**config.mk**
```make
export PLATFORM = asap7
export DESIGN_NAME = multicycle_controller
export DESIGN_NICKNAME = d
export VERILOG_FILES = /design/src/rtl/riscv_mc_pkg.sv /design/src/rtl/mc_alu_decoder.sv /design/src/rtl/multicycle_controller.sv
export SDC_FILE = /design/constraint.sdc
export NUM_CORES = 1
export LEC_CHECK = 0
export ABC_AREA = 0
export BUFFER_PORTS_ARGS = -buffer_cell BUFx2_ASAP7_75t_R
export CORE_MARGIN = 0.75
export CORE_UTILIZATION = 54
export CORNER = BC
export CTS_BUF_LIST = BUFx8_ASAP7_75t_R
export CTS_CLUSTER_SIZE = 30
export DETAILED_ROUTE_END_ITERATION = 7
export PLACE_DENSITY_LB_ADDON = 0.05
export SLEW_MARGIN = 25
export SYNTH_ARGS = -nofsm -noshare
export SYNTH_HDL_FRONTEND = slang
export SYNTH_SLANG_ARGS = --single-unit
```
**constraint.sdc**
```tcl
# times in ps, capacitances in fF
create_clock -name clk -period 421 [get_ports clk]
set_input_delay 84.2 -clock clk [delete_from_list [all_inputs] [get_ports clk]]
set_output_delay 84.2 -clock clk [all_outputs]
set_load 2 [all_outputs]
```
**src/rtl/riscv_mc_pkg.sv**
```systemverilog
// riscv_mc_pkg: opcodes, FSM states and datapath select codes for the multi-cycle RV32I controller
package riscv_mc_pkg;

    localparam logic [6:0] OP_LOAD   = 7'b0000011;
    localparam logic [6:0] OP_STORE  = 7'b0100011;
    localparam logic [6:0] OP_RTYPE  = 7'b0110011;
    localparam logic [6:0] OP_ITYPE  = 7'b0010011;
    localparam logic [6:0] OP_BRANCH = 7'b1100011;
    localparam logic [6:0] OP_JAL    = 7'b1101111;
    localparam logic [6:0] OP_JALR   = 7'b1100111;
    localparam logic [6:0] OP_LUI    = 7'b0110111;

    typedef enum logic [3:0] {
        S_FETCH, S_DECODE, S_MEMADR, S_MEMREAD, S_MEMWB, S_MEMWRITE, S_EXECR, S_EXECI,
        S_ALUWB, S_BRANCH, S_JAL, S_JALR, S_JALRPC, S_LUI, S_HALT
    } state_t;

    localparam logic [2:0] ALU_ADD = 3'b000;
    localparam logic [2:0] ALU_SUB = 3'b001;
    localparam logic [2:0] ALU_AND = 3'b010;
    localparam logic [2:0] ALU_OR  = 3'b011;
    localparam logic [2:0] ALU_SLT = 3'b100;
    localparam logic [2:0] ALU_XOR = 3'b101;

    localparam logic [2:0] IMM_I = 3'b000;
    localparam logic [2:0] IMM_S = 3'b001;
    localparam logic [2:0] IMM_B = 3'b010;
    localparam logic [2:0] IMM_J = 3'b011;
    localparam logic [2:0] IMM_U = 3'b100;

    localparam logic [1:0] RES_ALUOUT    = 2'b00;
    localparam logic [1:0] RES_DATA      = 2'b01;
    localparam logic [1:0] RES_ALURESULT = 2'b10;
    localparam logic [1:0] RES_IMMEXT    = 2'b11;

    localparam logic [1:0] SRCA_PC    = 2'b00;
    localparam logic [1:0] SRCA_OLDPC = 2'b01;
    localparam logic [1:0] SRCA_A     = 2'b10;

    localparam logic [1:0] SRCB_B    = 2'b00;
    localparam logic [1:0] SRCB_IMM  = 2'b01;
    localparam logic [1:0] SRCB_FOUR = 2'b10;

    function automatic logic [2:0] imm_src_of(input logic [6:0] op);
        return (op == OP_STORE)  ? IMM_S :
               (op == OP_BRANCH) ? IMM_B :
               (op == OP_JAL)    ? IMM_J :
               (op == OP_LUI)    ? IMM_U : IMM_I;
    endfunction

endpackage

```
**src/rtl/mc_alu_decoder.sv**
```systemverilog
// mc_alu_decoder: maps func3/func7[5] to ALUControl and flags func3 values the datapath cannot execute
module mc_alu_decoder
    import riscv_mc_pkg::*;
(
    input  logic [2:0] func3,
    input  logic       func7_5,
    input  logic       is_rtype,
    output logic [2:0] alu_control,
    output logic       bad_funct
);

    always_comb begin
        alu_control = ALU_ADD;
        bad_funct   = 1'b0;
        case (func3)
            3'b000:  alu_control = (is_rtype && func7_5) ? ALU_SUB : ALU_ADD;
            3'b010:  alu_control = ALU_SLT;
            3'b100:  alu_control = ALU_XOR;
            3'b110:  alu_control = ALU_OR;
            3'b111:  alu_control = ALU_AND;
            default: bad_funct = 1'b1;
        endcase
    end

endmodule

```
**src/rtl/multicycle_controller.sv**
```systemverilog
// multicycle_controller: main control FSM of the multi-cycle RV32I datapath.
// Define MC_ILLEGAL_TRAP_EN to add the illegal output and a HALT state for bad instructions.
module multicycle_controller
    import riscv_mc_pkg::*;
(
    input  logic       clk,
    input  logic       rst,
    input  logic [6:0] opcode,
    input  logic [2:0] func3,
    input  logic [6:0] func7,
    input  logic       zero,
    input  logic       negative,
    output logic       PCWrite,
    output logic       AdrSrc,
    output logic       MemWrite,
    output logic       IRWrite,
    output logic       RegWrite,
    output logic [1:0] ResultSrc,
    output logic [1:0] ALUSrcA,
    output logic [1:0] ALUSrcB,
    output logic [2:0] ImmSrc,
    output logic [2:0] ALUControl
`ifdef MC_ILLEGAL_TRAP_EN
    ,
    output logic       illegal
`endif
);

    state_t     state_q, state_d;
    logic [2:0] alu_dec;
    logic       bad_funct;

    mc_alu_decoder u_alu_dec (
        .func3      (func3),
        .func7_5    (func7[5]),
        .is_rtype   (opcode == OP_RTYPE),
        .alu_control(alu_dec),
        .bad_funct  (bad_funct)
    );

`ifdef MC_ILLEGAL_TRAP_EN
    localparam state_t S_UNKNOWN = S_HALT;
    logic bad_f3;
    assign bad_f3 = (bad_funct && (opcode == OP_RTYPE || opcode == OP_ITYPE)) ||
                    (opcode == OP_BRANCH && func3 != 3'b000 && func3 != 3'b001 &&
                     func3 != 3'b100 && func3 != 3'b101);
`else
    localparam state_t S_UNKNOWN = S_FETCH;
    // Without the trap an unsupported func3 simply executes as add.
    logic unused_bad_funct;
    assign unused_bad_funct = bad_funct;
`endif

    always_ff @(posedge clk) begin
        if (rst) state_q <= S_FETCH;
        else     state_q <= state_d;
    end

    always_comb begin
        state_d    = state_q;
        PCWrite    = 1'b0;
        AdrSrc     = 1'b0;
        MemWrite   = 1'b0;
        IRWrite    = 1'b0;
        RegWrite   = 1'b0;
        ResultSrc  = RES_ALUOUT;
        ALUSrcA    = SRCA_PC;
        ALUSrcB    = SRCB_B;
        ImmSrc     = IMM_I;
        ALUControl = ALU_ADD;
`ifdef MC_ILLEGAL_TRAP_EN
        illegal    = 1'b0;
`endif
        case (state_q)
            S_FETCH: begin
                IRWrite   = 1'b1;
                PCWrite   = 1'b1;
                ALUSrcB   = SRCB_FOUR;
                ResultSrc = RES_ALURESULT;
                state_d   = S_DECODE;
            end
            S_DECODE: begin
                ALUSrcA = SRCA_OLDPC;
                ALUSrcB = SRCB_IMM;
                ImmSrc  = imm_src_of(opcode);
                case (opcode)
                    OP_LOAD, OP_STORE: state_d = S_MEMADR;
                    OP_RTYPE:          state_d = S_EXECR;
                    OP_ITYPE:          state_d = S_EXECI;
                    OP_BRANCH:         state_d = S_BRANCH;
                    OP_JAL:            state_d = S_JAL;
                    OP_JALR:           state_d = S_JALR;
                    OP_LUI:            state_d = S_LUI;
                    default:           state_d = S_UNKNOWN;
                endcase
`ifdef MC_ILLEGAL_TRAP_EN
                if (bad_f3) state_d = S_HALT;
`endif
            end
            S_MEMADR: begin
                ALUSrcA = SRCA_A;
                ALUSrcB = SRCB_IMM;
                state_d = (opcode == OP_LOAD) ? S_MEMREAD : S_MEMWRITE;
            end
            S_MEMREAD: begin
                AdrSrc  = 1'b1;
                state_d = S_MEMWB;
            end
            S_MEMWB: begin
                ResultSrc = RES_DATA;
                RegWrite  = 1'b1;
                state_d   = S_FETCH;
            end
            S_MEMWRITE: begin
                AdrSrc   = 1'b1;
                MemWrite = 1'b1;
                state_d  = S_FETCH;
            end
            S_EXECR: begin
                ALUSrcA    = SRCA_A;
                ALUControl = alu_dec;
                state_d    = S_ALUWB;
            end
            S_EXECI: begin
                ALUSrcA    = SRCA_A;
                ALUSrcB    = SRCB_IMM;
                ALUControl = alu_dec;
                state_d    = S_ALUWB;
            end
            S_ALUWB: begin
                RegWrite = 1'b1;
                state_d  = S_FETCH;
            end
            S_BRANCH: begin
                ALUSrcA    = SRCA_A;
                ALUControl = ALU_SUB;
                PCWrite    = (func3 == 3'b000) ? zero :
                             (func3 == 3'b001) ? ~zero :
                             (func3 == 3'b100) ? negative :
                             (func3 == 3'b101) ? ~negative : 1'b0;
                state_d    = S_FETCH;
            end
            S_JAL, S_JALRPC: begin
                ALUSrcA = SRCA_OLDPC;
                ALUSrcB = SRCB_FOUR;
                PCWrite = 1'b1;
                state_d = S_ALUWB;
            end
            S_JALR: begin
                ALUSrcA = SRCA_A;
                ALUSrcB = SRCB_IMM;
                state_d = S_JALRPC;
            end
            S_LUI: begin
                ImmSrc    = IMM_U;
                ResultSrc = RES_IMMEXT;
                RegWrite  = 1'b1;
                state_d   = S_FETCH;
            end
`ifdef MC_ILLEGAL_TRAP_EN
            S_HALT: illegal = 1'b1;
`endif
            default: state_d = S_FETCH;
        endcase
        // Nothing may write while reset is held, whatever state we were in.
        if (rst) begin
            PCWrite    = 1'b0;
            AdrSrc     = 1'b0;
            MemWrite   = 1'b0;
            IRWrite    = 1'b0;
            RegWrite   = 1'b0;
            ResultSrc  = RES_ALUOUT;
            ALUSrcA    = SRCA_PC;
            ALUSrcB    = SRCB_B;
            ImmSrc     = IMM_I;
            ALUControl = ALU_ADD;
`ifdef MC_ILLEGAL_TRAP_EN
            illegal    = 1'b0;
`endif
        end
    end

endmodule

```
# ---- Yosys cells after proc, flatten, opt, wreduce, memory -nomap -nowiden
# Cells that the tools add are included.
dict set report word_totals {
  regBits 4
  latch_bits 0
  ramBits 0
  rom_bits 0
  out_inout_bits 17
  mem_count 0
}
dict set report op_classes {
  addsub 0
  mul 0
  div_mod_pow 0
  magnitude_cmp 0
  n_eq_ne 27
  shifts 0
  mux 33
  n_bitwise 2
  n_reduce_logical 12
}
# operator n
set op_table {}
lappend op_table {{$pmux 4 s7} 1}
lappend op_table {{$eq 4x4->1 const B} 6}
lappend op_table {{$pmux 4 s6} 1}
lappend op_table {{$eq 7x6->1 const B} 3}
lappend op_table {{$eq 7x7->1 const B} 3}
lappend op_table {{$mux 3} 7}
lappend op_table {{$eq 4x3->1 const B} 4}
lappend op_table {{$pmux 3 s5} 1}
lappend op_table {{$mux 1} 14}
lappend op_table {{$eq 3x3->1 const B} 4}
lappend op_table {{$pmux 3 s2} 2}
lappend op_table {{$reduce_or 3->1} 3}
lappend op_table {{$eq 4x2->1 const B} 2}
lappend op_table {{$pmux 2 s2} 2}
lappend op_table {{$reduce_or 4->1} 2}
lappend op_table {{$eq 7x2->1 const B} 1}
lappend op_table {{$eq 7x5->1 const B} 1}
lappend op_table {{$mux 2} 3}
lappend op_table {{$pmux 2 s3} 1}
lappend op_table {{$reduce_or 2->1} 3}
lappend op_table {{$reduce_or 5->1} 1}
lappend op_table {{$eq 4x1->1 const B} 1}
lappend op_table {{$logic_not 4->1} 1}
lappend op_table {{$eq 3x1->1 const B} 1}
lappend op_table {{other kinds (5)} 6}

# ---- Longest topological paths before layout
# Gate-level depths: netlist (run 1).
dict set report depth {
  word_depth 7
  ltp_mapped 5
  mapped_depth_nobuf 4
}

# ---- Modules after synthesis
# A second synthesis (run 1) with hierarchy kept.
dict set report hier_totals {
  hier_cells 104
  hier_area_um2 11.037
}
# module instances cells_per_inst area_each_um2 seq_area_each_um2
set by_module_without_submodules {}
lappend by_module_without_submodules {multicycle_controller 1 97 10.352 1.166}
lappend by_module_without_submodules {mc_alu_decoder 1 7 0.685 0.000}

# ---- Worst setup path before layout (run 1)
# Ideal clock, no wire load.
dict set report synth_path {
  path_type {in2out}
  from {input rst}
  to {output ALUControl[1]}
  arrival_ps 162.5
  required_ps 336.8
  setup_slack_ps 174.3
  cell_stages 4
  path_buffers 1
  path_cell_list {INVx1 BUFx2 AND4x2 AND3x1}
}
dict set report synth_between {
  elab_chain_cells 1
}
# element line
set synth_rtl {}
lappend synth_rtl {{start, declared} multicycle_controller.sv:7} ;# input logic rst,
lappend synth_rtl {{$mux 3} multicycle_controller.sv:166} ;# if (rst) begin
lappend synth_rtl {{end, declared} multicycle_controller.sv:22} ;# output logic [2:0] ALUControl
# Every way passes these cells.

# ---- Worst setup path after layout (run 1)
dict set report layout_path {
  from {register state_q[0]}
  to {output ImmSrc[1]}
}
dict set report layout_between {
  elab_chain_cells 3
}
# element line
set layout_rtl {}
lappend layout_rtl {{start, declared} multicycle_controller.sv:29} ;# state_t state_q, state_d;
lappend layout_rtl {{start signal, assigned} multicycle_controller.sv:56} ;# else state_q <= state_d;
lappend layout_rtl {{$eq 4x4->1 or $eq 4x1->1 (tied branches)} multicycle_controller.sv:74} ;# case (state_q)
lappend layout_rtl {{$pmux 3 s2 (*)} multicycle_controller.sv:74}
lappend layout_rtl {{$mux 3 (*)} multicycle_controller.sv:166}
lappend layout_rtl {{end, declared} multicycle_controller.sv:21} ;# output logic [2:0] ImmSrc,
# Every way passes the cells marked *; elsewhere a longest branch is shown, timed or not.

==> flow_summary.json, run 1 <==
{
  "worst-r2r-setup-slack_ps": 249,
  "timing.setup.tns_ps": 0,
  "clock_tree_from_tritoncts": "done",
  "synth_area_leaders": "DFFHQNx1_ASAP7_75t_R (11%), AND3x1_ASAP7_75t_R (10%), OA211x2_ASAP7_75t_R (9.5%)",
  "kind_of_start_point_of_the_critical_path": "register",
  "crit_path_end_kind": "output port",
  "reg_with_most_ffs": "state_q",
  "ctsHtreeMaxLevel": 1,
  "insertedDiodeCount": 0,
  "synthArstFlopShare_pct": 0,
  "drc_violation_total_after_the_first_tritonroute_iteration": 12,
  "synth_cell_types": 28,
  "m3_wl_post_dr_um": 110,
  "cts_root_buf": "BUFx8_ASAP7_75t_R",
  "critical_path_arrival_ps": 211,
  "synth.ff_latch_count": 4,
  "detail_route.wl_per_cell_um": 1.38,
  "grt_pass1_vias": 972,
  "rsz0062_at_grt": "no",
  "num_vias": 981,
  "route.detailed.vias_per_inst": 6.17,
  "worst_ir_drop_vdd_mv": 2.31,
  "commonest_non_fill_non_tap_cell_in_the_layout": "BUFx2_ASAP7_75t_R",
  "dp_cells": 156,
  "hold_start": "state_q[0]$_SDFF_PP0_",
  "hp-class": "reg2reg",
  "grt_first_pass_wirelength_um": 381,
  "power.density_cell_area_mw_per_mm2": 5580,
  "post_route_cells_drive_above_1_share_pct": 56.7,
  "floorplan.core_area_sq_um": 19.4,
  "pwr-share-clk_pct": 49.9,
  "power_frac_seq_pct": 20.8,
  "combPwrFrac_pct": 29.2,
  "biggestRegsByFlops": "state_q x4",
  "finalSetupViolCount": 0,
  "firstDrtPassIters": 2,
  "layout_common_cells": "BUFx2_ASAP7_75t_R (31), AND3x1_ASAP7_75t_R (13), INVx1_ASAP7_75t_R (10), AND2x2_ASAP7_75t_R (10), OA211x2_ASAP7_75t_R (9)",
  "crit_path_start": "state_q[0]$_SDFF_PP0_",
  "static-leakage-power_nw": 9.51,
  "cts_post_setup_buffers_inserted": 0,
  "sw_frac_of_total_pct": 24.2,
  "filler_cell_count": 125,
  "die_x_um": 6.03,
  "die_height_um": 6.03,
  "regToRegStartpoint": "state_q[0]$_SDFF_PP0_",
  "rr_endpoint": "state_q[3]$_SDFF_PP0_",
  "post_synth.cell_area_avg_sq_um": 0.109,
  "critical_path.max_fanout": 11,
  "final.min_clock_period_ps": 295,
  "largest_reg_flops": 4,
  "number_of_standard_cells_in_the_final_layout_excluding_fillers": 159,
  "drc": 0,
  "detailedPlacementHpwl_um": 174,
  "grt_residual_overflow": 0,
  "holdBufCountCts": 0,
  "final_min_period_over_clock_period_pct": 70.2,
  "yosysTopAreaCellShare_pct": 10.5,
  "placementRows": 16,
  "final_hold_viol_count": 0,
  "timing.clock.skew_ps": 0.516,
  "synthesis.area_sq_um": 11.1,
  "ios": 38,
  "crit_required_ps": 337,
  "min_path_cells": 1,
  "route.m4.wl_um": 17,
  "synth.yosys.warnings": 1,
  "relSlewSlack_pct": 74.1,
  "timing.hold.ws_ps": 72.6,
  "path_depth_of_the_worst_reg2reg_path": 4,
  "synthCells": 102,
  "cts.sinks": 4,
  "route.layer.m2.wl_um": 83,
  "power.total_mw": 0.0778,
  "cell_type_with_the_largest_total_area_after_synthesis": "DFFHQNx1_ASAP7_75t_R",
  "status": "complete, no violations",
  "ys_seq_area_share_pct": 10.5,
  "slew_viol_final": 0,
  "clock_path_buffers": 2,
  "mappedNetlistNets": 123,
  "max_cap_violations": 0,
  "ys_dominant_reg_cell": "DFFHQNx1_ASAP7_75t_R",
  "grt_usage_pct": 7.94,
  "die_area_sq_um": 36.4,
  "finish.net_count": 150,
  "timing.fmax_mhz": 3390,
  "cts_repair_resize_count": 0,
  "area_grow_syn2layout_pct": 25.6,
  "numCtsBuffers": 3,
  "clkTransAtPathRegs_ps": 6,
  "port_buf_inserts": 31,
  "setup.worst_path.class": "reg2out",
  "grt_max_degree": 14,
  "setup.worst_path.end": "ImmSrc[1]",
  "tightest_slew_ps": 82.9,
  "power.net_switching_mw": 0.0188,
  "ant_nets": 0,
  "finalWirelength_um": 219,
  "cellInternalPower_mw": 0.0590,
  "finalWeightedCongestion": 0.513,
  "clkLatencyLatePin_ps": 30,
  "start_util_pct": 57.3
}
==> how the worst min path moves through the flow <==
| stage | endpoint | slack (ps) |
|---|---|---|
| CTS | state_q[0]$_SDFF_PP0_ | 72 |
| finish | state_q[0]$_SDFF_PP0_ | 73 |
| detailed placement | state_q[0]$_SDFF_PP0_ | 72 |
| global placement | state_q[0]$_SDFF_PP0_ | 71 |
| global route | state_q[0]$_SDFF_PP0_ | 74 |
| floorplan | state_q[0]$_SDFF_PP0_ | 67 |
==> synthesized netlist by cell type (2+ instances only) <==
master,number
AND2x2_ASAP7_75t_R,10
AND3x1_ASAP7_75t_R,13
AND4x1_ASAP7_75t_R,6
AND4x2_ASAP7_75t_R,3
AO21x1_ASAP7_75t_R,5
AO32x1_ASAP7_75t_R,2
BUFx2_ASAP7_75t_R,2
BUFx3_ASAP7_75t_R,5
BUFx6f_ASAP7_75t_R,2
DFFHQNx1_ASAP7_75t_R,4
INVx1_ASAP7_75t_R,10
NOR2x1_ASAP7_75t_R,5
OA211x2_ASAP7_75t_R,9
OA21x2_ASAP7_75t_R,6
OR5x1_ASAP7_75t_R,2
XNOR2x1_ASAP7_75t_R,2
XNOR2x2_ASAP7_75t_R,3
XOR2x2_ASAP7_75t_R,3
==> critical path: stages, from the launching register on <==
cell,delay [ps]
DFFHQNx1_ASAP7_75t_R,58
INVx1_ASAP7_75t_R,35
AND3x1_ASAP7_75t_R,31
AND2x2_ASAP7_75t_R,20
AND4x1_ASAP7_75t_R,20
BUFx2_ASAP7_75t_R,15
==> power groups by stage <==
stage / clock [mW] / combinational, mW / sequential (mW)
6_report: 0.0388 / 0.0227 / 0.0162
3_3_place_gp: 0 / 0.0226 / 0.0164
3_5_place_dp: 0 / 0.0228 / 0.0164
5_1_grt: 0.0397 / 0.0240 / 0.0162
4_1_cts: 0.0389 / 0.0228 / 0.0162
2_1_floorplan: 0 / 0.0185 / 0.0154
==> cell families after synthesis <==
logic type | share of synthesized area [%]
flops | 10.5
compound gates | 25.2
xor+xnor | 11.8
buf+inv | 12.5
simple gates | 39.9
==> metal layers <==
| layer | global-route usage [%] | up-vias | part of all wire, % |
|---|---|---|---|
| M7 | 0 | - | 0 |
| M6 | 0 | 0 | 0 |
| M5 | 2.88 | 0 | 3.7 |
| M4 | 2.17 | 15 | 7.8 |
| M3 | 15.7 | 57 | 50 |
| M2 | 17.9 | 493 | 38 |
| M1 | - | 416 | - |
==> through the flow <==
| step | setup slack (ps) | utilization, % | instance area (sq um) |
|---|---|---|---|
| after floorplan | 174 | - | 11.1 |
| after global placement | 128 | 69.3 | 13.4 |
| after detailed placement | 126 | 69.3 | 13.4 |
| after CTS | 126 | 72.0 | 13.9 |
| after global routing | 118 | 72.0 | 13.9 |
| final | 126 | 72.0 | 13.9 |
==> cell type report <==
cell class	instances	area (sq um)	area share (%)
tap	32	0.933	6.69
timing repair buffer	31	2.26	16.2
sequential	4	1.17	8.37
inverter	11	0.510	3.66
clock buffer	3	0.525	3.77
multi-input combinational	78	8.54	61.3
No activity file was read; power rests on OpenSTA's default activity.
==> run 2, diff against run 1 <==
Settings changed: CORE_UTILIZATION 54 to 45.
Clock period 421 ps to 270 ps, I/O delays scaled along.
==> run 2 against run 1 <==
  * Hold slack got worse by 18 ps
  * Highest routed layer unchanged
  * Power is 58% higher
  * Combinational power increased by 67%
==> flow_summary.json, run 2 (synthesized netlist as in run 1, its figures left out) <==
{
  "post_route_cells_drive_above_1_share_pct": 57.7,
  "power.density_cell_area_mw_per_mm2": 8560,
  "crit_required_ps": 216,
  "dp_cells": 163,
  "worst_path_largest_cell_delay_ps": 69,
  "worst-r2r-setup-slack_ps": 97,
  "start_util_pct": 46.5,
  "path_depth": 5,
  "finalSetupViolCount": 0,
  "m3_wl_post_dr_um": 110,
  "insertedDiodeCount": 0,
  "rsz0062_at_grt": "no",
  "setup.worst_path.end": "PCWrite",
  "grt_pass1_vias": 1007,
  "grt_max_degree": 14,
  "postLayoutSetupSlackWorst_ps": 17.1,
  "power.total_mw": 0.123,
  "grt_residual_overflow": 0,
  "timing.setup.tns_ps": 0,
  "grt_usage_pct": 6.88,
  "ctsHtreeMaxLevel": 1,
  "die_x_um": 6.47,
  "route.detailed.vias_per_inst": 6.12,
  "path_cells": "INVx3 -> OR5x1 -> NOR2x1 -> AO21x2 -> BUFx2",
  "cts.sinks": 4,
  "worst_ir_drop_vdd_mv": 5.64,
  "timing.fmax_mhz": 3950,
  "detailedPlacementHpwl_um": 182,
  "grt_first_pass_wirelength_um": 383,
  "port_buf_inserts": 31,
  "route.layer.m2.wl_um": 84,
  "finish.net_count": 153,
  "placementRows": 18,
  "firstDrtPassIters": 3,
  "area_grow_syn2layout_pct": 29.0,
  "tightest_slew_ps": 83.6,
  "max_cap_violations": 0,
  "regToRegStartpoint": "state_q[3]$_SDFF_PP0_",
  "floorplan.core_area_sq_um": 23.9,
  "number_of_standard_cells_in_the_final_layout_excluding_fillers": 166,
  "route.m4.wl_um": 20,
  "final_min_period_over_clock_period_pct": 93.7,
  "relSlewSlack_pct": 73.9,
  "ant_nets": 0,
  "largest_reg_flops": 4,
  "finalWirelength_um": 227,
  "drc_violation_total_after_the_first_tritonroute_iteration": 25,
  "timing.clock.skew_ps": 0.426,
  "slew_viol_final": 0,
  "setup.worst_path.class": "reg2out",
  "reg_with_most_ffs": "state_q",
  "critical_path.max_fanout": 13,
  "kind_of_cell_adding_the_most_delay_to_the_critical_path": "flip-flops",
  "crit_slowest_cell": "DFFHQNx1_ASAP7_75t_R",
  "kind_of_start_point_of_the_critical_path": "register",
  "crit_path_start": "state_q[1]$_SDFF_PP0_",
  "final.min_clock_period_ps": 253,
  "biggestRegsByFlops": "state_q x4",
  "cts_root_buf": "BUFx8_ASAP7_75t_R",
  "clkLatencyLatePin_ps": 31,
  "status": "complete, no violations",
  "hp-class": "in2reg",
  "num_vias": 1016,
  "rr_endpoint": "state_q[2]$_SDFF_PP0_",
  "commonest_non_fill_non_tap_cell_in_the_layout": "BUFx2_ASAP7_75t_R",
  "static-leakage-power_nw": 9.81,
  "detail_route.wl_per_cell_um": 1.37,
  "cts_post_setup_buffers_inserted": 0,
  "path_depth_of_the_worst_reg2reg_path": 4,
  "layout_common_cells": "BUFx2_ASAP7_75t_R (31), AND3x1_ASAP7_75t_R (13), INVx1_ASAP7_75t_R (10), AND2x2_ASAP7_75t_R (10), OA211x2_ASAP7_75t_R (9)",
  "cts_repair_resize_count": 0,
  "holdBufCountCts": 0,
  "die_height_um": 6.47,
  "critPathBufInv": 2,
  "finalWeightedCongestion": 0.499,
  "critical_path_arrival_ps": 199,
  "die_area_sq_um": 41.8,
  "clock_path_buffers": 2,
  "final_hold_viol_count": 0,
  "clkTransAtPathRegs_ps": 6,
  "crit_path_end_kind": "output port",
  "numCtsBuffers": 3,
  "ios": 38,
  "drc": 0,
  "clock_tree_from_tritoncts": "done",
  "dp_worst_setup_slack_ps": 48.2
}
## run 2: power by group
part	leakage (nW)	switching (mW)	internal [mW]	total (mW)
Clock	0.457	0.0109	0.0499	0.0608
Combinational	8.71	0.0181	0.0197	0.0378
Sequential	0.652	0.000631	0.0233	0.0239
## run 2: through the flow
stage / hold slack, ps / util [%] / area [sq um]
final: 55.0 / 60.0 / 14.3
after global routing: 56.6 / 60.0 / 14.3
after CTS: 54.5 / 60.0 / 14.3
after detailed placement: 68.0 / 57.8 / 13.8
after global placement: 67.3 / 57.8 / 13.8
after floorplan: 67.0 / - / 11.1
## run 2: area by class of cell
cell class,instances,area [sq um]
clock buffers,3,0.525
fillers,166,9.56
inverters,11,0.510
multi-input cells,78,8.54
flip-flops and latches,4,1.17
well taps,36,1.05
repair buffers,34,2.52
## run 2: how the worst min path moves through the flow
stage | start | to | slack [ps] | depth (start not counted)
after floorplan | state_q[0]$_SDFF_PP0_ | state_q[0]$_SDFF_PP0_ | 67 | 2
after global placement | state_q[0]$_SDFF_PP0_ | state_q[0]$_SDFF_PP0_ | 67 | 2
after detailed placement | state_q[0]$_SDFF_PP0_ | state_q[0]$_SDFF_PP0_ | 68 | 2
after CTS | rst | state_q[3]$_SDFF_PP0_ | 55 | 3
after global routing | rst | state_q[3]$_SDFF_PP0_ | 57 | 3
final | rst | state_q[3]$_SDFF_PP0_ | 55 | 3
## run 2: worst reg2reg max path, stage by stage, from the launching register on
cell and delay (ps):
DFFHQNx1_ASAP7_75t_R 69, XOR2x2_ASAP7_75t_R 39, AO22x1_ASAP7_75t_R 21, OA21x2_ASAP7_75t_R 18
OA21x2_ASAP7_75t_R 17
## run 2: per-layer routing
| metal | share of wire [%] | vias up | global-route usage (%) |
|---|---|---|---|
| M1 | - | 422 | - |
| M2 | 37 | 511 | 14.3 |
| M3 | 48 | 63 | 14.4 |
| M4 | 8.8 | 20 | 2.12 |
| M5 | 4.8 | 0 | 2.62 |
| M6 | 0 | 0 | 0 |
| M7 | 0 | - | 0 |
